This run uses the IHP SG13G2 PDK with a modified .lib file. The gates' delay, capacitance and power values were changed, so the results differ from those of the original IHP SG13G2. The other PDK files (.lef, .gds, wire RC) are unchanged.

$ cat config.mk
export PLATFORM = ihp-sg13g2
export DESIGN_NAME = sl_preceptron_stream_packer
export DESIGN_NICKNAME = d
export VERILOG_FILES = /design/src/rtl/sl_preceptron_stream_packer.sv
export SDC_FILE = /design/constraint.sdc
export NUM_CORES = 1
export LEC_CHECK = 0
export BUFFER_PORTS_ARGS = -buffer_cell sg13g2_buf_4
export CORE_MARGIN = 20
export CORE_UTILIZATION = 44
export DETAILED_ROUTE_END_ITERATION = 8
export LIB_FILES = /design/modified/sg13g2_stdcell_typ_1p20V_25C.lib
export PLACE_DENSITY = 0.66
export SYNTH_ARGS = -nofsm -noshare
export SYNTH_HDL_FRONTEND = slang
export SYNTH_SLANG_ARGS = --single-unit
$ cat constraint.sdc
create_clock -name clk -period 2.7 [get_ports clk]
set_input_delay 0.27 -clock clk [delete_from_list [all_inputs] [get_ports clk]]
set_output_delay 0.27 -clock clk [all_outputs]
set_load 0.02 [all_outputs]
$ cat src/rtl/sl_preceptron_stream_packer.sv
// Byte-serial to DATA_IN_LANES-wide word packer that forces each vector to exactly VECTOR_LENGTH bytes.
// Define SL_PRECEPTRON_PACKER_STATS_EN to build the sticky error flags and the vector counter.
module sl_preceptron_stream_packer #(
  parameter int DATA_IN_WIDTH = 8,
  parameter int DATA_IN_LANES = 4,
  parameter int VECTOR_LENGTH = 64,
  parameter int GAP_CYCLES    = 4
) (
  input  logic                                   clk,
  input  logic                                   rst_n,
  input  logic                                   s_valid,
  output logic                                   s_ready,
  input  logic [DATA_IN_WIDTH-1:0]               s_data,
  input  logic                                   s_last,
  output logic                                   data_valid,
  output logic [DATA_IN_WIDTH*DATA_IN_LANES-1:0] data_in,
  input  logic                                   err_clr,
  output logic                                   err_short,
  output logic                                   err_long,
  output logic [15:0]                            vec_count
);

  localparam int NW  = VECTOR_LENGTH / DATA_IN_LANES;
  localparam int LW  = (DATA_IN_LANES > 1) ? $clog2(DATA_IN_LANES) : 1;
  localparam int BW  = $clog2(VECTOR_LENGTH + 1);
  localparam int WCW = $clog2(NW + 1);
  localparam int GW  = (GAP_CYCLES > 1) ? $clog2(GAP_CYCLES) : 1;

  typedef enum logic [1:0] {
    ST_PACK = 2'd0,
    ST_PAD  = 2'd1,
    ST_DROP = 2'd2,
    ST_GAP  = 2'd3
  } state_t;

  typedef logic [DATA_IN_LANES-1:0][DATA_IN_WIDTH-1:0] word_t;

  // Handshake: a byte transfers on any rising edge where s_valid && s_ready;
  // s_ready depends only on registered state, never on s_valid.
  state_t          state_q, state_d;
  logic            rdy_en_q;
  logic [LW-1:0]   lane_q, lane_d;
  logic [BW-1:0]   byte_q, byte_d;
  logic [WCW-1:0]  word_q, word_d;
  logic [GW-1:0]   gap_q, gap_d;
  word_t           buf_q, buf_d;
  word_t           word_v;
  logic            dv_q, dv_d;
  word_t           dout_q, dout_d;
  logic            accept;
  logic            end_vec;
  logic            set_short, set_long, inc_vec;

  assign s_ready    = rdy_en_q && ((state_q == ST_PACK) || (state_q == ST_DROP));
  assign accept     = s_valid && s_ready;
  assign data_valid = dv_q;
  assign data_in    = dout_q;

  always_comb begin
    state_d   = state_q;
    lane_d    = lane_q;
    byte_d    = byte_q;
    word_d    = word_q;
    gap_d     = gap_q;
    buf_d     = buf_q;
    dv_d      = 1'b0;
    dout_d    = dout_q;
    end_vec   = 1'b0;
    set_short = 1'b0;
    set_long  = 1'b0;
    inc_vec   = 1'b0;
    word_v    = buf_q;
    case (state_q)
      ST_PACK: begin
        if (accept) begin
          word_v[lane_q] = s_data;
          byte_d         = byte_q + BW'(1);
          if ((byte_q == BW'(VECTOR_LENGTH - 1)) || (lane_q == LW'(DATA_IN_LANES - 1)) || s_last) begin
            // Lanes above the current one are already zero because buf is cleared on every emit.
            dv_d   = 1'b1;
            dout_d = word_v;
            buf_d  = '0;
            lane_d = '0;
            word_d = word_q + WCW'(1);
            if (byte_q == BW'(VECTOR_LENGTH - 1)) begin
              inc_vec = 1'b1;
              if (s_last) begin
                end_vec = 1'b1;
              end else begin
                set_long = 1'b1;
                state_d  = ST_DROP;
                byte_d   = '0;
                word_d   = '0;
              end
            end else if (s_last) begin
              set_short = 1'b1;
              if (word_q < WCW'(NW - 1)) begin
                state_d = ST_PAD;
              end else begin
                inc_vec = 1'b1;
                end_vec = 1'b1;
              end
            end
          end else begin
            buf_d  = word_v;
            lane_d = lane_q + LW'(1);
          end
        end
      end
      ST_PAD: begin
        dv_d   = 1'b1;
        dout_d = '0;
        word_d = word_q + WCW'(1);
        if (word_q == WCW'(NW - 1)) begin
          inc_vec = 1'b1;
          end_vec = 1'b1;
        end
      end
      ST_DROP: begin
        if (accept && s_last) begin
          end_vec = 1'b1;
        end
      end
      ST_GAP: begin
        gap_d = gap_q + GW'(1);
        if (gap_q == GW'(GAP_CYCLES - 1)) begin
          state_d = ST_PACK;
          gap_d   = '0;
        end
      end
      default: state_d = ST_PACK;
    endcase
    if (end_vec) begin
      state_d = (GAP_CYCLES == 0) ? ST_PACK : ST_GAP;
      byte_d  = '0;
      word_d  = '0;
      lane_d  = '0;
      gap_d   = '0;
      buf_d   = '0;
    end
  end

  always_ff @(posedge clk or negedge rst_n) begin
    if (!rst_n) begin
      state_q  <= ST_PACK;
      rdy_en_q <= 1'b0;
      lane_q   <= '0;
      byte_q   <= '0;
      word_q   <= '0;
      gap_q    <= '0;
      buf_q    <= '0;
      dv_q     <= 1'b0;
      dout_q   <= '0;
    end else begin
      state_q  <= state_d;
      rdy_en_q <= 1'b1;
      lane_q   <= lane_d;
      byte_q   <= byte_d;
      word_q   <= word_d;
      gap_q    <= gap_d;
      buf_q    <= buf_d;
      dv_q     <= dv_d;
      dout_q   <= dout_d;
    end
  end

`ifdef SL_PRECEPTRON_PACKER_STATS_EN
  logic        err_short_q, err_long_q;
  logic [15:0] vec_q;

  // Set and increment take priority over a coincident clear.
  always_ff @(posedge clk or negedge rst_n) begin
    if (!rst_n) begin
      err_short_q <= 1'b0;
      err_long_q  <= 1'b0;
      vec_q       <= '0;
    end else begin
      if (set_short)    err_short_q <= 1'b1;
      else if (err_clr) err_short_q <= 1'b0;
      if (set_long)     err_long_q  <= 1'b1;
      else if (err_clr) err_long_q  <= 1'b0;
      if (inc_vec)      vec_q       <= vec_q + 16'd1;
      else if (err_clr) vec_q       <= '0;
    end
  end

  assign err_short = err_short_q;
  assign err_long  = err_long_q;
  assign vec_count = vec_q;
`else
  logic unused_stats;
  assign unused_stats = ^{err_clr, set_short, set_long, inc_vec};
  assign err_short    = 1'b0;
  assign err_long     = 1'b0;
  assign vec_count    = '0;
`endif

endmodule

$ cat ihp-sg13g2_excerpts/config.mk
# From ihp-sg13g2/config.mk (excerpt)
# A value set with ?= is a default, which the design's own settings replace.
export DONT_USE_CELLS += \
sg13g2_lgcp_1 \
sg13g2_sighold \
sg13g2_slgcp_1 \
sg13g2_dfrbp_2
export IO_PLACER_V ?= Metal2
export IO_PLACER_H ?= Metal3
export CORE_MARGIN ?= 17.5
export PLACE_DENSITY ?= 0.65
export MIN_ROUTING_LAYER    ?= Metal2
export MAX_ROUTING_LAYER    ?= Metal5
$ cat ihp-sg13g2_excerpts/tech.lef
# From ihp-sg13g2/lef/sg13g2_tech.lef (excerpt)
LAYER Metal1
  TYPE ROUTING ;
  DIRECTION HORIZONTAL ;
  PITCH 0.42 ;
  WIDTH 0.16 ;
END Metal1
LAYER Metal2
  TYPE ROUTING ;
  DIRECTION VERTICAL ;
  PITCH 0.48 ;
  WIDTH 0.20 ;
END Metal2
LAYER Metal3
  TYPE ROUTING ;
  DIRECTION HORIZONTAL ;
  PITCH 0.42 ;
  WIDTH 0.20 ;
END Metal3
LAYER Metal4
  TYPE ROUTING ;
  DIRECTION VERTICAL ;
  PITCH 0.48 ;
  WIDTH 0.20 ;
END Metal4
LAYER Metal5
  TYPE ROUTING ;
  DIRECTION HORIZONTAL ;
  PITCH 0.42 ;
  WIDTH 0.20 ;
END Metal5
# From ihp-sg13g2/lef/sg13g2_stdcell.lef (excerpt)
SITE CoreSite
  CLASS CORE ;
  SIZE 0.48 BY 3.78 ;
END CoreSite
$ cat ihp-sg13g2_excerpts/setRC.tcl
# From ihp-sg13g2/setRC.tcl (excerpt)
# kohm/um and pF/um, for estimates until the routed wires are extracted.
set_layer_rc -layer Metal2 -resistance 2.53519E-03 -capacitance 1.69121E-04
set_layer_rc -layer Metal3 -resistance 1.54329E-03 -capacitance 1.82832E-04
set_layer_rc -layer Metal4 -resistance 6.31424E-04 -capacitance 1.66454E-04
set_layer_rc -layer Metal5 -resistance 6.84051E-04 -capacitance 8.57431E-05
set_wire_rc -signal -resistance 2.07259E-03 -capacitance 1.73072E-04
set_wire_rc -clock -resistance 2.48603E-03 -capacitance 1.44812E-04
$ cat ihp-sg13g2_excerpts/modified/cells.lib
/* Modified .lib (not the original IHP SG13G2 values) */
/* An excerpt, not the whole library; the values are the modified ones that the flow read. It holds,
   for a selection of cell families, the type with the most instances after synthesis of run 1. Some
   cells of the worst setup path after synthesis of run 1 are included. Some of that path's arcs
   have their delay table, with only the index points near the path's slews and loads. Of an arc's
   conditions, only those that set its delay on the path are kept. The other tables are samples, cut
   to their first index points. Other cells, attributes and tables are omitted. */
/* /design/modified/sg13g2_stdcell_typ_1p20V_25C.lib (modified) */
library (sg13g2_stdcell_typ_1p20V_25C) {
  delay_model : table_lookup;
  capacitive_load_unit (1,pf);
  leakage_power_unit : "1pW";
  time_unit : "1ns";
  voltage_unit : "1V";
  nom_voltage : 1.2;
  power_lut_template (POWER_7x7ds1) {
    variable_1 : input_transition_time;
    variable_2 : total_output_net_capacitance;
  }
  lu_table_template (TIMING_DELAY_7x7ds1) {
    variable_1 : input_net_transition;
    variable_2 : total_output_net_capacitance;
  }
  power_lut_template (passive_POWER_7x1ds1) {
    variable_1 : input_transition_time;
  }
  cell (sg13g2_a21o_1) {
    area : 12.7008;
    pin (X) {
      direction : "output";
      function : "((A1*A2)+B1)";
      timing () {
        related_pin : "B1";
        timing_sense : positive_unate;
        timing_type : combinational;
        when : "(A1 * !A2)";
        cell_fall (TIMING_DELAY_7x7ds1) {
          index_1 ("0.0186, 0.0966");
          index_2 ("0.001, 0.0234");
          values ( \
            "0.155041, 0.266175", \
            "0.210786, 0.32256" \
          );
        }
      }
    }
    pin (A1) {
      direction : "input";
      capacitance : 0.00293499;
      rise_capacitance : 0.00292678;
      fall_capacitance : 0.00294321;
    }
    pin (A2) {
      direction : "input";
      capacitance : 0.00303193;
      rise_capacitance : 0.0030795;
      fall_capacitance : 0.00298434;
    }
    pin (B1) {
      direction : "input";
      capacitance : 0.00284216;
      rise_capacitance : 0.00291164;
      fall_capacitance : 0.00277269;
    }
  }
  cell (sg13g2_a22oi_1) {
    area : 10.8486;
    cell_leakage_power : 151.363;
    pin (Y) {
      direction : "output";
      function : "!((A1*A2)+(B1*B2))";
      internal_power () {
        related_pin : "B2";
        rise_power (POWER_7x7ds1) {
          index_1 ("0.0186, 0.0966, 0.174");
          index_2 ("0.001, 0.0234, 0.039");
          values ( \
            "0.00301416, 0.00329878, 0.00328504", \
            "0.00270571, 0.0030354, 0.00310577", \
            "0.00276675, 0.00301279, 0.00300285" \
          );
        }
      }
    }
    pin (A1) {
      direction : "input";
      capacitance : 0.0033519;
      rise_capacitance : 0.00332702;
      fall_capacitance : 0.00337678;
    }
    pin (A2) {
      direction : "input";
      capacitance : 0.00334335;
      rise_capacitance : 0.00339882;
      fall_capacitance : 0.00328788;
    }
    pin (B1) {
      direction : "input";
      capacitance : 0.0032809;
      rise_capacitance : 0.00342905;
      fall_capacitance : 0.00313276;
    }
    pin (B2) {
      direction : "input";
      capacitance : 0.00325662;
      rise_capacitance : 0.00332509;
      fall_capacitance : 0.00318816;
    }
  }
  cell (sg13g2_and2_1) {
    area : 9.072;
    cell_leakage_power : 254.579;
    pin (X) {
      direction : "output";
      function : "(A*B)";
      timing () {
        related_pin : "A";
        timing_sense : positive_unate;
        timing_type : combinational;
        cell_rise (TIMING_DELAY_7x7ds1) {
          index_1 ("0.0186, 0.0966");
          index_2 ("0.001, 0.0234, 0.039");
          values ( \
            "0.0709383, 0.144538, 0.1913", \
            "0.105381, 0.180022, 0.226703" \
          );
        }
      }
    }
    pin (A) {
      direction : "input";
      capacitance : 0.00261884;
      rise_capacitance : 0.0026207;
      fall_capacitance : 0.00261696;
    }
    pin (B) {
      direction : "input";
      capacitance : 0.0026122;
      rise_capacitance : 0.00266718;
      fall_capacitance : 0.00255722;
    }
  }
  cell (sg13g2_buf_1) {
    area : 7.2576;
    cell_leakage_power : 162.166;
    pin (X) {
      direction : "output";
      function : "A";
    }
    pin (A) {
      direction : "input";
      capacitance : 0.00219549;
      rise_capacitance : 0.00222395;
      fall_capacitance : 0.00216703;
    }
  }
  cell (sg13g2_buf_4) {
    area : 14.5152;
    pin (X) {
      direction : "output";
      function : "A";
      timing () {
        related_pin : "A";
        timing_sense : positive_unate;
        timing_type : combinational;
        cell_fall (TIMING_DELAY_7x7ds1) {
          index_1 ("0.0966, 0.174");
          index_2 ("0.001, 0.0936");
          values ( \
            "0.10284, 0.170007", \
            "0.128261, 0.197576" \
          );
        }
      }
    }
    pin (A) {
      direction : "input";
      capacitance : 0.00359109;
      rise_capacitance : 0.00374342;
      fall_capacitance : 0.00343876;
    }
  }
  cell (sg13g2_dfrbpq_1) {
    area : 48.9888;
    cell_leakage_power : 745.353;
    pin (Q) {
      direction : "output";
      function : "IQ";
      timing () {
        related_pin : "CLK";
        timing_sense : non_unate;
        timing_type : rising_edge;
        cell_rise (TIMING_DELAY_7x7ds1) {
          index_1 ("0.0186, 0.0966, 0.174");
          index_2 ("0.001, 0.0234");
          values ( \
            "0.251662, 0.356705", \
            "0.312152, 0.41812", \
            "0.353479, 0.459253" \
          );
        }
      }
    }
    pin (CLK) {
      direction : "input";
      capacitance : 0.00240962;
      rise_capacitance : 0.00258333;
      fall_capacitance : 0.00220696;
      internal_power () {
        rise_power (passive_POWER_7x1ds1) {
          index_1 ("0.0186, 0.0966, 0.174");
          values ( \
            "0.00718042, 0.00692933, 0.00694648" \
          );
        }
      }
    }
    pin (D) {
      direction : "input";
      capacitance : 0.00123507;
      rise_capacitance : 0.00122629;
      fall_capacitance : 0.00124386;
    }
    pin (RESET_B) {
      direction : "input";
      capacitance : 0.00442539;
      rise_capacitance : 0.00443403;
      fall_capacitance : 0.00441819;
    }
    ff (IQ,IQN) {
      clear : "RESET_B'";
      clocked_on : "CLK";
      next_state : "D";
    }
  }
  cell (sg13g2_inv_1) {
    area : 5.4432;
    cell_leakage_power : 72.4537;
    pin (Y) {
      direction : "output";
      function : "!(A)";
      timing () {
        related_pin : "A";
        timing_sense : negative_unate;
        timing_type : combinational;
        cell_rise (TIMING_DELAY_7x7ds1) {
          index_1 ("0.0186, 0.0966, 0.174");
          index_2 ("0.001, 0.0234, 0.039");
          values ( \
            "0.0273511, 0.112913, 0.170422", \
            "0.0529784, 0.169414, 0.229215", \
            "0.0657809, 0.21417, 0.280945" \
          );
        }
      }
    }
    pin (A) {
      direction : "input";
      capacitance : 0.00309685;
      rise_capacitance : 0.00315274;
      fall_capacitance : 0.00304097;
    }
  }
  cell (sg13g2_mux2_1) {
    area : 18.144;
    cell_leakage_power : 315.314;
    pin (X) {
      direction : "output";
      function : "(!S*A0)+(S*A1)";
      timing () {
        related_pin : "A0";
        timing_sense : positive_unate;
        timing_type : combinational;
        cell_rise (TIMING_DELAY_7x7ds1) {
          index_1 ("0.0186, 0.0966, 0.174");
          index_2 ("0.001, 0.0234");
          values ( \
            "0.0972031, 0.184091", \
            "0.140898, 0.228195", \
            "0.170631, 0.259027" \
          );
        }
      }
      internal_power () {
        related_pin : "S";
        rise_power (POWER_7x7ds1) {
          index_1 ("0.0186, 0.0966");
          index_2 ("0.001, 0.0234, 0.039");
          values ( \
            "0.00907677, 0.00945737, 0.00948487", \
            "0.00898543, 0.00934673, 0.00940513" \
          );
        }
      }
    }
    pin (A0) {
      direction : "input";
      capacitance : 0.00250249;
      rise_capacitance : 0.00254071;
      fall_capacitance : 0.00246427;
    }
    pin (A1) {
      direction : "input";
      capacitance : 0.00259615;
      rise_capacitance : 0.00263421;
      fall_capacitance : 0.00255809;
    }
    pin (S) {
      direction : "input";
      capacitance : 0.00454528;
      rise_capacitance : 0.00458693;
      fall_capacitance : 0.00450363;
    }
  }
  cell (sg13g2_nand2_1) {
    area : 7.2576;
    cell_leakage_power : 95.0574;
    pin (Y) {
      direction : "output";
      function : "!(A*B)";
    }
    pin (A) {
      direction : "input";
      capacitance : 0.00242418;
      rise_capacitance : 0.00245922;
      fall_capacitance : 0.00238914;
    }
    pin (B) {
      direction : "input";
      capacitance : 0.00250162;
      rise_capacitance : 0.00260067;
      fall_capacitance : 0.00240257;
    }
  }
  cell (sg13g2_nand4_1) {
    area : 10.8864;
    pin (Y) {
      direction : "output";
      function : "!(A*B*C*D)";
      timing () {
        related_pin : "A";
        timing_sense : negative_unate;
        timing_type : combinational;
        cell_fall (TIMING_DELAY_7x7ds1) {
          index_1 ("0.0186, 0.0966, 0.174, 0.3294");
          index_2 ("0.001, 0.0234");
          values ( \
            "0.0811419, 0.335418", \
            "0.118263, 0.382691", \
            "0.144418, 0.429898", \
            "0.181852, 0.51521" \
          );
        }
      }
    }
    pin (A) {
      direction : "input";
      capacitance : 0.00241167;
      rise_capacitance : 0.00243807;
      fall_capacitance : 0.00238525;
    }
    pin (B) {
      direction : "input";
      capacitance : 0.00252869;
      rise_capacitance : 0.00260986;
      fall_capacitance : 0.0024475;
    }
    pin (C) {
      direction : "input";
      capacitance : 0.00254442;
      rise_capacitance : 0.00263627;
      fall_capacitance : 0.00245256;
    }
    pin (D) {
      direction : "input";
      capacitance : 0.00251945;
      rise_capacitance : 0.00262187;
      fall_capacitance : 0.00241703;
    }
  }
  cell (sg13g2_nor2b_1) {
    area : 9.072;
    cell_leakage_power : 182.361;
    pin (Y) {
      direction : "output";
      function : "!(A+!B_N)";
    }
    pin (A) {
      direction : "input";
      capacitance : 0.00309889;
      rise_capacitance : 0.00317722;
      fall_capacitance : 0.00302055;
    }
    pin (B_N) {
      direction : "input";
      capacitance : 0.00240189;
      rise_capacitance : 0.0024339;
      fall_capacitance : 0.00236988;
    }
  }
  cell (sg13g2_nor3_2) {
    area : 16.3296;
    pin (Y) {
      direction : "output";
      function : "!(A+B+C)";
      timing () {
        related_pin : "B";
        timing_sense : negative_unate;
        timing_type : combinational;
        cell_fall (TIMING_DELAY_7x7ds1) {
          index_1 ("0.174, 0.3294");
          index_2 ("0.001, 0.0468");
          values ( \
            "0.104188, 0.247395", \
            "0.134936, 0.330127" \
          );
        }
      }
    }
    pin (A) {
      direction : "input";
      capacitance : 0.00610527;
      rise_capacitance : 0.00603554;
      fall_capacitance : 0.006175;
    }
    pin (B) {
      direction : "input";
      capacitance : 0.00609691;
      rise_capacitance : 0.00609516;
      fall_capacitance : 0.00609865;
    }
    pin (C) {
      direction : "input";
      capacitance : 0.00590616;
      rise_capacitance : 0.00608774;
      fall_capacitance : 0.00572457;
    }
  }
  cell (sg13g2_o21ai_1) {
    area : 9.072;
    cell_leakage_power : 167.165;
    pin (Y) {
      direction : "output";
      function : "!((A1+A2)*B1)";
      timing () {
        related_pin : "A1";
        timing_sense : negative_unate;
        timing_type : combinational;
        cell_rise (TIMING_DELAY_7x7ds1) {
          index_1 ("0.0186, 0.0966, 0.174");
          index_2 ("0.001, 0.0234");
          values ( \
            "0.090236, 0.301896", \
            "0.12872, 0.345643", \
            "0.153743, 0.383083" \
          );
        }
      }
    }
    pin (A1) {
      direction : "input";
      capacitance : 0.00289953;
      rise_capacitance : 0.00297919;
      fall_capacitance : 0.00281987;
    }
    pin (A2) {
      direction : "input";
      capacitance : 0.00287292;
      rise_capacitance : 0.00303368;
      fall_capacitance : 0.00271215;
    }
    pin (B1) {
      direction : "input";
      capacitance : 0.00276028;
      rise_capacitance : 0.00283767;
      fall_capacitance : 0.00268289;
    }
  }
  cell (sg13g2_or2_1) {
    area : 9.072;
    cell_leakage_power : 108.001;
    pin (X) {
      direction : "output";
      function : "(A+B)";
      timing () {
        related_pin : "A";
        timing_sense : positive_unate;
        timing_type : combinational;
        cell_rise (TIMING_DELAY_7x7ds1) {
          index_1 ("0.0186, 0.0966, 0.174");
          index_2 ("0.001, 0.0234, 0.039");
          values ( \
            "0.0755314, 0.163937, 0.222137", \
            "0.125331, 0.214438, 0.272709", \
            "0.157446, 0.247718, 0.305934" \
          );
        }
      }
    }
    pin (A) {
      direction : "input";
      capacitance : 0.00249344;
      rise_capacitance : 0.00248389;
      fall_capacitance : 0.00250297;
    }
    pin (B) {
      direction : "input";
      capacitance : 0.00232009;
      rise_capacitance : 0.00237245;
      fall_capacitance : 0.00226772;
    }
  }
  cell (sg13g2_tiehi) {
    area : 7.2576;
    cell_leakage_power : 60.9694;
    pin (L_HI) {
      direction : "output";
      function : "1";
    }
  }
  cell (sg13g2_xor2_1) {
    area : 14.5152;
    cell_leakage_power : 321.582;
    pin (X) {
      direction : "output";
      function : "(A^B)";
      timing () {
        related_pin : "A";
        timing_sense : non_unate;
        timing_type : combinational;
        cell_rise (TIMING_DELAY_7x7ds1) {
          index_1 ("0.0186, 0.0966");
          index_2 ("0.001, 0.0234, 0.039");
          values ( \
            "0.103358, 0.335574, 0.494618", \
            "0.153718, 0.39383, 0.553392" \
          );
        }
      }
    }
    pin (A) {
      direction : "input";
      capacitance : 0.00580272;
      rise_capacitance : 0.00587179;
      fall_capacitance : 0.00573365;
    }
    pin (B) {
      direction : "input";
      capacitance : 0.00518697;
      rise_capacitance : 0.00526894;
      fall_capacitance : 0.00510499;
    }
  }
}
(results with the modified .lib)
The excerpt's cells in the synthesized netlist of run 1 --
Cells by type:
- dfrbpq_1 | count 84, total area 4115.1 um^2
- inv_1 | count 40, total area 217.7 um^2
- nor2b_1 | count 37, total area 335.7 um^2
- a22oi_1 | count 35, total area 379.7 um^2
- mux2_1 | count 32, total area 580.6 um^2
- a21o_1 | count 30, total area 381.0 um^2
- buf_1 | count 27, total area 196.0 um^2
- o21ai_1 | count 17, total area 154.2 um^2
- nand2_1 | count 15, total area 108.9 um^2
- nor3_2 | count 4, total area 65.3 um^2
- or2_1 | count 4, total area 36.3 um^2
- and2_1 | count 3, total area 27.2 um^2
- xor2_1 | count 2, total area 29.0 um^2
- nand4_1 | count 2, total area 21.8 um^2
- buf_4 | count 1, total area 14.5 um^2
- tiehi | count 1, total area 7.3 um^2
- types not in the excerpt (16) | count 61, total area 624.2 um^2
- all cells | count 395, total area 7294.4 um^2

Worst setup path after synthesis of run 1, arc by arc --
Ideal clock, no wire load.
Start of the path: path kind reg2reg, clock arrival at the launching flip-flop 0.0000 ns
Arcs:
- dfrbpq_1 | pins CLK to Q, transitions rise to rise, input transition 0.0000 ns, load 0.0186 pF, cell delay 0.3196 ns, arrival at the output 0.3196 ns
- nand4_1 | pins A to Y, transitions rise to fall, input transition 0.1364 ns, load 0.0177 pF, cell delay 0.3373 ns, arrival at the output 0.6569 ns
- nor3_2 | pins B to Y, transitions fall to rise, input transition 0.3313 ns, load 0.0152 pF, cell delay 0.3064 ns, arrival at the output 0.9633 ns
- nor3_2 | pins B to Y, transitions rise to fall, input transition 0.2495 ns, load 0.0153 pF, cell delay 0.1718 ns, arrival at the output 1.1351 ns
- buf_4 | pins A to X, transitions fall to fall, input transition 0.1180 ns, load 0.0297 pF, cell delay 0.1308 ns, arrival at the output 1.2659 ns
- a21oi_2 | pins B1 to Y, transitions fall to rise, input transition 0.0415 ns, load 0.0254 pF, cell delay 0.2104 ns, arrival at the output 1.4763 ns
- nor2b_1 | pins A to Y, transitions rise to fall, input transition 0.2274 ns, load 0.0028 pF, cell delay 0.1045 ns, arrival at the output 1.5808 ns
- a21o_1 | pins B1 to X, transitions fall to fall, input transition 0.0776 ns, load 0.0012 pF, cell delay 0.1984 ns, arrival at the output 1.7792 ns
End of the path: data arrival time 1.7792 ns, data required time 2.4986 ns, slack 0.7194 ns

(results with the modified .lib)
==> results.json, run 1 <==
{
  "status": "finished with violations",
  "violations": "max-fanout violations",
  "cts_tree": "built",
  "finalSetupViolations": 0,
  "drt_iter0_markers": 113,
  "layout_min_cycle_time_ps": 2374,
  "clkPwrFrac_pct": 27.4,
  "via_per_inst": 5.976,
  "numCtsBuffers": 17,
  "cp_max_fo": 8,
  "numPortBuffers": 45,
  "die_y_um": 168.8,
  "drtPass1Iterations": 4,
  "grt_use_total_pct": 6.465,
  "ant_nets": 0,
  "synthesis.area_um2": 7296,
  "hpwl_um": 9716,
  "grt_pass1_vias": 3258,
  "leakage_uw": 0.5771,
  "core_um2": 15990,
  "worstSetupPathType": "reg2reg",
  "antenna_cells": 0,
  "grt_first_pass_wirelength_um": 20880,
  "worstMarginPinSlew_ps": 370.4,
  "synth_cells": 395,
  "p_int_uw": 2083,
  "taps": 0,
  "start_util_pct": 45.64,
  "crit_required_ps": 2850,
  "arrival_ps": 2520,
  "fin_skew_ps": 3.673,
  "clk_pin_slew_worst_paths_ps": 30,
  "wl_per_cell_um": 25.95,
  "syn2layout_area_growth_pct": 17.71,
  "endpoint_kind": "register",
  "start_kind": "register",
  "drc_errors": 0,
  "ctsResizeCount": 0,
  "antenna_found_initial": 0,
  "final_cell_area_um2": 8588,
  "seqPwrFrac_pct": 48.0,
  "p_sw_uw": 769.0,
  "grt_overflow": 0,
  "final_layout_size_suffix_gt1_share_pct": 18.15,
  "postCtsSetupRepairBufs": 0,
  "fp-row-count": 33,
  "p_sw_share_pct": 26.96,
  "maxCapViolations": 0,
  "cts-hold-fix-buffers": 0,
  "synth-seq-cells": 84,
  "synth_area_per_cell_um2": 18.47,
  "root_buffer": "buf_4",
  "slew-limit-headroom_pct": 85.23,
  "drv_slew": 0,
  "vias": 2964,
  "ys_types": 32,
  "rsz0062_at_grt": "no",
  "pin_count": 65,
  "gp_congestion": 0.5089,
  "finalSetupTns_ps": 0,
  "fp.dieArea_um2": 28480,
  "hold_class": "in2async",
  "timing.final.crit_share_pct": 87.92,
  "cts.sinks": 84,
  "clk_path_buf_depth": 2,
  "fillCellCount": 887,
  "ys_seq_area_share_pct": 56.41,
  "htreeDepth": 4,
  "drt-total-wl_um": 12870,
  "clk_latency_ps": 340,
  "comb_power_share_pct": 24.6,
  "rrSetupSlack_ps": 330,
  "hold_viol_final": 0,
  "nets": 499,
  "vdd_drop_max_mv": 3.914,
  "placed_area_um2": 8087,
  "power.density_nw_per_um2": 332.1,
  "grt_start_max_net_pins": 17,
  "fmax_mhz": 421.3,
  "yosysWarnings": 1,
  "die_w_um": 168.8,
  "drv_fanout": 1
}
[state kept, by name, indices dropped and copies added, names as in the netlist]
signal	count
word_q	5
byte_q	7
data_in	32
buf_q	32
gap_q	2
state_q	2
data_valid	1
lane_q	2
rdy_en_q	1
[area by class of cell]
| class | count | area [um^2] | share of cell area (%) |
|---|---|---|---|
| clock buffers | 29 | 500.8 | 5.831 |
| inverters | 41 | 225.0 | 2.620 |
| multi-input cells | 235 | 2642 | 30.76 |
| flip-flops and latches | 84 | 4115 | 47.92 |
| tie cells | 19 | 137.9 | 1.606 |
| repair buffers | 88 | 967.1 | 11.26 |
[worst max-delay path: stages (launching register included)]
cell,delay [ps]
dfrbpq_1,380
nand4_1,360
or2_1,330
a21o_1,270
buf_1,190
buf_1,170
buf_1,180
a22oi_1,210
inv_1,80
[cell usage after synthesis]
cell type	instances	area, um^2
nand4_1	2	21.77
inv_2	1	7.258
nor2b_1	37	335.7
a21oi_2	3	43.55
nor3_1	6	54.43
inv_1	40	217.7
o21ai_1	17	154.2
nand2_2	1	10.89
nand2b_1	5	45.36
or2_1	4	36.29
a22oi_1	35	379.7
nor3_2	4	65.32
or3_1	1	12.70
nand3_1	5	45.36
mux2_1	32	580.6
tielo	1	7.258
nor2_2	5	54.43
tiehi	1	7.258
a21oi_1	11	99.79
or2_2	1	10.89
buf_2	2	18.14
nor2_1	11	79.83
and3_1	1	12.70
buf_8	3	70.76
buf_4	1	14.52
dfrbpq_1	84	4115
and2_1	3	27.22
nand2_1	15	108.9
xor2_1	2	29.03
buf_1	27	196.0
nand3b_1	4	50.80
a21o_1	30	381.0
[cell families after synthesis]
kind of cell | Yosys count | synth area share, %
flip-flops | 84 | 56.41
AO/OA/AOI/OAI | 96 | 14.51
buffers and inverters | 74 | 7.189
multiplexers | 32 | 7.960
AND/OR/NAND/NOR | 105 | 13.33
other | 2 | 0.1990
XOR/XNOR | 2 | 0.3980
[metrics by stage]
| step | worst slack [ps] | utilization, % | total power (uW) | cells | hold slack [ps] |
|---|---|---|---|---|---|
| floorplan | 719.4 | - | 1908 | 412 | 400.2 |
| global placement | 368.6 | 50.58 | 2063 | 467 | 425.4 |
| detailed placement | 311.3 | 50.58 | 2081 | 467 | 442.6 |
| CTS | 322.6 | 53.72 | 2876 | 496 | 171.7 |
| global route | 62.68 | 53.72 | 3021 | 496 | 150.6 |
| finish | 326.1 | 53.72 | 2852 | 496 | 178.0 |
[power by group through the flow]
stage	clock, uW	sequential, uW	combinational [uW]
floorplan	0	1360	546
CTS	802	1370	706
global route	851	1390	784
global placement	0	1370	689
detailed placement	0	1380	700
finish	781	1370	702
[final timing paths]
check	start	endpoint	depth (start not counted)
min reg2reg	buf_q[30]	buf_q[30]	1
max reg2reg	byte_q[0]	data_in[5]	8
max in group asynchronous	rst_n	data_in[24]	4
max	byte_q[0]	data_in[5]	8
min	rst_n	data_in[16]	1
min in group clk	s_data[6]	buf_q[6]	2
[metal layers]
metal   routed length (um)  vias up  global-route usage (%)
Metal1                   -     1572                       -
Metal2                6702     1361                   15.76
Metal3                5970       31                   10.68
Metal4                 197        0                       0
Metal5                   0        -                       0
[cell usage in the layout, fill, tap and decap left out]
cell      netlist  routed
inv_1          40      40
buf_1          27      42
nor2_1         11      11
a22oi_1        35      35
and2_1          3       3
and3_1          1       1
tielo           1      18
a21oi_1        11      11
nand2_1        15      15
nand2_2         1       1
dfrbpq_1       84      84
nor3_1          6       6
nand3b_1        4       4
inv_2           1       1
or2_2           1       1
a21oi_2         3       3
o21ai_1        17      17
nand2b_1        5       5
a21o_1         30      30
nand4_1         2       2
mux2_1         32      32
buf_2           2      13
nor3_2          4       4
buf_8           3      16
buf_4           1      46
or2_1           4       4
nor2b_1        37      37
nand3_1         5       5
or3_1           1       1
nor2_2          5       5
xor2_1          2       2
tiehi           1       1
Note: power is estimated with default switching activity, not from simulation.
==> inputs of run 2 (changes only) <==
--- a/config.mk
+++ b/config.mk
@@ -6,4 +6,5 @@
 export NUM_CORES = 1
 export LEC_CHECK = 0
+export ABC_AREA = 1
 export BUFFER_PORTS_ARGS = -buffer_cell sg13g2_buf_4
 export CORE_MARGIN = 20
@@ -11,5 +12,6 @@
 export DETAILED_ROUTE_END_ITERATION = 8
 export LIB_FILES = /design/modified/sg13g2_stdcell_typ_1p20V_25C.lib
-export PLACE_DENSITY = 0.66
+export PLACE_DENSITY = 0.65
+export REMOVE_ABC_BUFFERS = 1
 export SYNTH_ARGS = -nofsm -noshare
 export SYNTH_HDL_FRONTEND = slang
==> constraint.sdc (replaced) <==
create_clock -name clk -period 2.7 [get_ports clk]
set_input_delay 0.54 -clock clk [delete_from_list [all_inputs] [get_ports clk]]
set_output_delay 0.54 -clock clk [all_outputs]
set_load 0.02 [all_outputs]
(results with the modified .lib)
==> results.json, run 2 <==
{
  "finalSetupTns_ps": 0,
  "antenna_cells": 0,
  "layout_min_cycle_time_ps": 2413,
  "synth_area_per_cell_um2": 15.17,
  "cts_tree": "built",
  "muxShareOfSynthArea_pct": 0,
  "ys.flop_type": "dfrbpq_1",
  "fin_skew_ps": 3.932,
  "crit_required_ps": 2800,
  "cp_max_fo": 8,
  "slew-limit-headroom_pct": 83.52,
  "timing.final.crit_share_pct": 89.37,
  "pin_count": 65,
  "ys_top_cells_by_area": "dfrbpq_1 (55%), o21ai_1 (11%), nand2_1 (11%)",
  "numCtsBuffers": 17,
  "grt_overflow": 0,
  "ys_types": 24,
  "cts-hold-fix-buffers": 0,
  "clk_latency_ps": 340,
  "hold_depth": 2,
  "grt_use_total_pct": 6.638,
  "drtPass1Iterations": 4,
  "worstSetupPathType": "reg2reg",
  "endpoint_kind": "register",
  "grt_pass1_vias": 3527,
  "power.density_nw_per_um2": 361.6,
  "mostFrequentLayoutCell": "nand2_1",
  "via_per_inst": 5.689,
  "htreeDepth": 4,
  "drv_slew": 0,
  "start_kind": "register",
  "clk_path_buf_depth": 2,
  "maxCapViolations": 0,
  "grt_first_pass_wirelength_um": 21980,
  "power_uw": 3202,
  "final_layout_size_suffix_gt1_share_pct": 14.48,
  "synth_common_cells": "nand2_1 (109), o21ai_1 (89), dfrbpq_1 (84), nor2_1 (40), nand2b_1 (36)",
  "yosys.area_share.xor_xnor_pct": 1.167,
  "syn2layout_area_growth_pct": 18.67,
  "drt-total-wl_um": 13650,
  "synthSimpleGateAreaFrac_pct": 22.76,
  "min_from": "buf_q[2]",
  "hold_viol_final": 0,
  "root_buffer": "buf_4",
  "clk_pin_slew_worst_paths_ps": 40,
  "drt_iter0_markers": 160,
  "yosysMostFrequentCell": "nand2_1",
  "violations": "max-fanout violations",
  "core_um2": 16170,
  "layout.cells.non_filler": 601,
  "synthesis.area_um2": 7463,
  "gp_congestion": 0.5162,
  "taps": 0,
  "die_y_um": 170.2,
  "start_util_pct": 46.16,
  "leakage_uw": 0.5707,
  "die_w_um": 170.2,
  "path_cells": "inv_1, nor2_2, nand3_1, buf_2, nand3b_1, nand2_2, inv_2, nand2_1, nand2_2, buf_1, buf_1, o21ai_1",
  "cts.sinks": 84,
  "drv_fanout": 1,
  "wl_per_cell_um": 22.72,
  "antenna_found_initial": 0,
  "synth-seq-cells": 84,
  "status": "finished with violations",
  "arrival_ps": 2520,
  "dp.cells": 567,
  "reg2regPathDepth": 12,
  "finalSetupViolations": 0,
  "hpwl_um": 10280,
  "synth_comb_area_leader": "simple AND/OR/NAND/NOR gates",
  "crit_start": "word_q[0]",
  "slowest_stage": "dfrbpq_1",
  "rsz0062_at_grt": "no",
  "netlist.area_leader.share_pct": 55.14,
  "timing.rr.start": "word_q[0]",
  "ys_seq_area_share_pct": 55.14,
  "hold_class": "reg2reg",
  "grt_start_max_net_pins": 17,
  "yosysWarnings": 1,
  "vdd_drop_max_mv": 18.25,
  "drc_errors": 0,
  "synth_cells": 492,
  "ant_nets": 0,
  "yosys.area.top_type": "dfrbpq_1",
  "fmax_mhz": 414.4,
  "max_stage_delay_ps": 320,
  "synth-compound-area-share_pct": 14.03,
  "layout_common_cells": "nand2_1 (108), o21ai_1 (89), dfrbpq_1 (84)",
  "worstMarginPinSlew_ps": 413.3,
  "fp-row-count": 33,
  "numPortBuffers": 45,
  "fp.dieArea_um2": 28980,
  "nets": 604,
  "vias": 3419
}
-- run 2: changes by cell type in the layout (fill, tap and decap cells not counted), sizes merged, moves of 31 or more --
cell / previous run / this run
o21ai: 17 / 89
nor2b: 37 / 2
nand2b: 5 / 36
a22oi: 35 / 0
mux2: 32 / 0
nand2: 16 / 113
-- run 2: logic make-up (layout without fill, tap and decap cells) --
kind of cell,count (synthesis),after routing
XOR/XNOR,6,6
buffers and inverters,71,163
AO/OA/AOI/OAI,115,115
AND/OR/NAND/NOR,214,214
flip-flops,84,84
other,2,19
-- run 2: power breakdown --
| part | switching [uW] | internal [uW] |
|---|---|---|
| Sequential | 97.0 | 1360 |
| Clock | 309 | 478 |
| Combinational | 567 | 394 |
-- run 2: final cells by class --
type / count / area, um^2
inverter: 28 / 154.2
sequential: 84 / 4115
multi-input combinational: 335 / 2840
timing repair buffer: 106 / 1109
clock buffer: 29 / 500.8
fill: 910 / 7310
tie: 19 / 137.9
-- run 2: final timing paths --
check                               to  slack (ps)
hold reg to reg               buf_q[2]         460
min in group asynchronous    buf_q[29]         480
max in group asynchronous  data_in[10]        1500
setup / recovery              buf_q[1]         290
hold / removal                buf_q[2]         460
setup reg to reg              buf_q[1]         290
-- run 2: what timing repair did --
| item | CTS | global route |
|---|---|---|
| setup buffers | 0 | 5 |
| setup endpoints to repair | 0 | 71 |
| gates resized for setup | 0 | 3 |
-- run 2: worst max-delay path, delay by kind of cell, from the launching register on --
kind	cells	cell delay [ps]
simple gates	6	1050
flops	1	320
buf+inv	5	600
compound gates	1	190
-- run 2: per-stage QoR --
step                      setup WS, ps  hold slack, ps  instance area (um^2)  util, %
after detailed placement         168.1           451.5                  8308    51.39
after global routing             7.127           458.4                  8856    54.78
after floorplan                 -278.7           426.1                  7238        -
after CTS                        117.4           469.4                  8809    54.49
after global placement           275.7           445.7                  8308    51.39
final                            287.0           464.3                  8856    54.78
-- run 2: metal layers --
metal / GRT usage, % / part of all wire, % / routed length [um] / vias to the layer above
Metal1: - / - / - / 1837
Metal2: 16.80 / 54 / 7421 / 1535
Metal3: 10.49 / 44 / 6040 / 47
Metal4: 0 / 1.4 / 190 / 0
Metal5: 0 / 0 / 0 / -
==> inputs of run 3 (changes only) <==
==> constraint.sdc (replaced) <==
create_clock -name clk -period 2.7 [get_ports clk]
set_input_delay 0.81 -clock clk [delete_from_list [all_inputs] [get_ports clk]]
set_output_delay 0.81 -clock clk [all_outputs]
set_load 0.02 [all_outputs]
(results with the modified .lib)
==> results.json, run 3 (synthesized netlist as in run 2, its figures left out) <==
{
  "wl_per_cell_um": 22.29,
  "mostFrequentLayoutCell": "nand2_1",
  "r2r_end": "buf_q[25]",
  "cp_max_fo": 8,
  "vias": 3398,
  "p_sw_share_pct": 30.36,
  "crit_start": "word_q[0]",
  "grt_overflow": 0,
  "antenna_found_initial": 0,
  "clk_pin_slew_worst_paths_ps": 40,
  "drt_iter0_markers": 98,
  "grt_start_max_net_pins": 17,
  "wl_metal4_um": 197,
  "cts.sinks": 84,
  "drv_slew": 0,
  "seqPwrFrac_pct": 45.4,
  "clk_path_buf_depth": 2,
  "vdd_drop_max_mv": 7.791,
  "rrSetupSlack_ps": 330,
  "wl_metal2_um": 7168,
  "taps": 0,
  "antenna_cells": 0,
  "setup_ws_ps": 325.1,
  "power.density_nw_per_um2": 361.4,
  "fillCellCount": 897,
  "ant_nets": 0,
  "grt_use_total_pct": 6.469,
  "slew-limit-headroom_pct": 84.21,
  "reg2regPathDepth": 14,
  "dr.max_layer_used": "Metal4",
  "final_layout_size_suffix_gt1_share_pct": 13.79,
  "place_ws_ps": 117.8,
  "leakage_uw": 0.5753,
  "finalSetupTns_ps": 0,
  "layout_min_cycle_time_ps": 2375,
  "numCtsBuffers": 17,
  "start_kind": "register",
  "fp-row-count": 33,
  "syn2layout_area_growth_pct": 18.60,
  "fp.dieArea_um2": 28980,
  "cp-endpoint": "buf_q[25]",
  "cts_tree": "built",
  "grt_pass1_vias": 3466,
  "arrival_ps": 2490,
  "htreeDepth": 4,
  "endpoint_kind": "register",
  "start_util_pct": 46.16,
  "comb_power_share_pct": 30.0,
  "drv_fanout": 1,
  "fmax_mhz": 421.1,
  "nets": 605,
  "die_y_um": 170.2,
  "timing.rr.start": "word_q[0]",
  "p_sw_uw": 971.2,
  "hpwl_um": 10280,
  "core_um2": 16170,
  "layout_common_cells": "nand2_1 (109), o21ai_1 (89), dfrbpq_1 (84)",
  "drtPass1Iterations": 5,
  "gp_congestion": 0.5172,
  "die_w_um": 170.2,
  "drc_errors": 0,
  "timing.final.crit_share_pct": 87.96,
  "hold_viol_final": 0,
  "drt-total-wl_um": 13420,
  "clkPwrFrac_pct": 24.7,
  "crit_required_ps": 2810,
  "violations": "max-fanout violations",
  "maxCapViolations": 0,
  "clk_latency_ps": 340,
  "hold_class": "reg2reg",
  "routed-wl-metal3_um": 6056,
  "status": "finished with violations",
  "via_per_inst": 5.645,
  "pin_count": 65,
  "fin_skew_ps": 5.441,
  "regArea_um2": 4115,
  "p_int_uw": 2227,
  "worstMarginPinSlew_ps": 396.0,
  "finalSetupViolations": 0,
  "worstSetupPathType": "reg2reg",
  "numPortBuffers": 45,
  "multi_input_area_um2": 2838,
  "root_buffer": "buf_4",
  "grt_first_pass_wirelength_um": 21450
}
-- run 3: layer usage --
layer	GRT usage (%)	vias to the layer above
Metal1	-	1834
Metal2	16.21	1525
Metal3	10.35	39
Metal4	0	0
Metal5	0	-
-- run 3: worst min-delay path by stage --
stage / from / end / slack (ps) / cells after the start
final: buf_q[21] / buf_q[21] / 470 / 2
after global placement: buf_q[6] / buf_q[6] / 440 / 2
after detailed placement: buf_q[3] / buf_q[3] / 450 / 2
after CTS: buf_q[3] / buf_q[3] / 470 / 2
after floorplan: buf_q[5] / buf_q[5] / 430 / 2
after global routing: data_in[25] / data_in[25] / 490 / 2
-- run 3: per-stage QoR --
step,cells,hold WS (ps),power [uW],utilization (%),cell area (um^2)
after global placement,571,443.9,2381,51.52,8328
after detailed placement,571,448.8,2415,51.52,8328
final,602,465.3,3199,54.75,8851
after floorplan,466,426.1,2081,-,7238
after global routing,602,490.0,3413,54.75,8851
after CTS,600,466.8,3219,54.61,8829
-- run 3: what timing repair did --
| action | in CTS | in global routing |
|---|---|---|
| hold buffers | 0 | 0 |
| hold endpoints to repair | 0 | 0 |
| endpoints found under the setup margin | 0 | 61 |
| setup buffers | 0 | 2 |
| resized for setup | 0 | 1 |
-- run 3: layout make-up --
type | count | area share (%)
Timing Repair Buffer | 107 | 12.51
Inverter | 28 | 1.722
Sequential cell | 84 | 46.49
Tie cell | 19 | 1.558
Multi-Input combinational cell | 335 | 32.06
Clock buffer | 29 | 5.658
-- run 3: power groups by stage --
stage / Clock, uW / Combinational, uW / Sequential, uW
2_1_floorplan: 0 / 617 / 1460
3_3_place_gp: 0 / 926 / 1460
3_5_place_dp: 0 / 953 / 1460
4_1_cts: 806 / 961 / 1450
5_1_grt: 851 / 1090 / 1470
6_report: 789 / 958 / 1450
-- run 3: worst max-delay path, stage by stage (launching register included) --
cell and delay, ps:
dfrbpq_1 330, inv_1 100, nor2_2 160, nand3_1 170, buf_2 130, and3_1 90
nand2_1 60, nand2_2 120, nand2_2 140, inv_1 90, nand2_1 80, nand2_2 190
buf_1 170, buf_1 150, o21ai_1 160
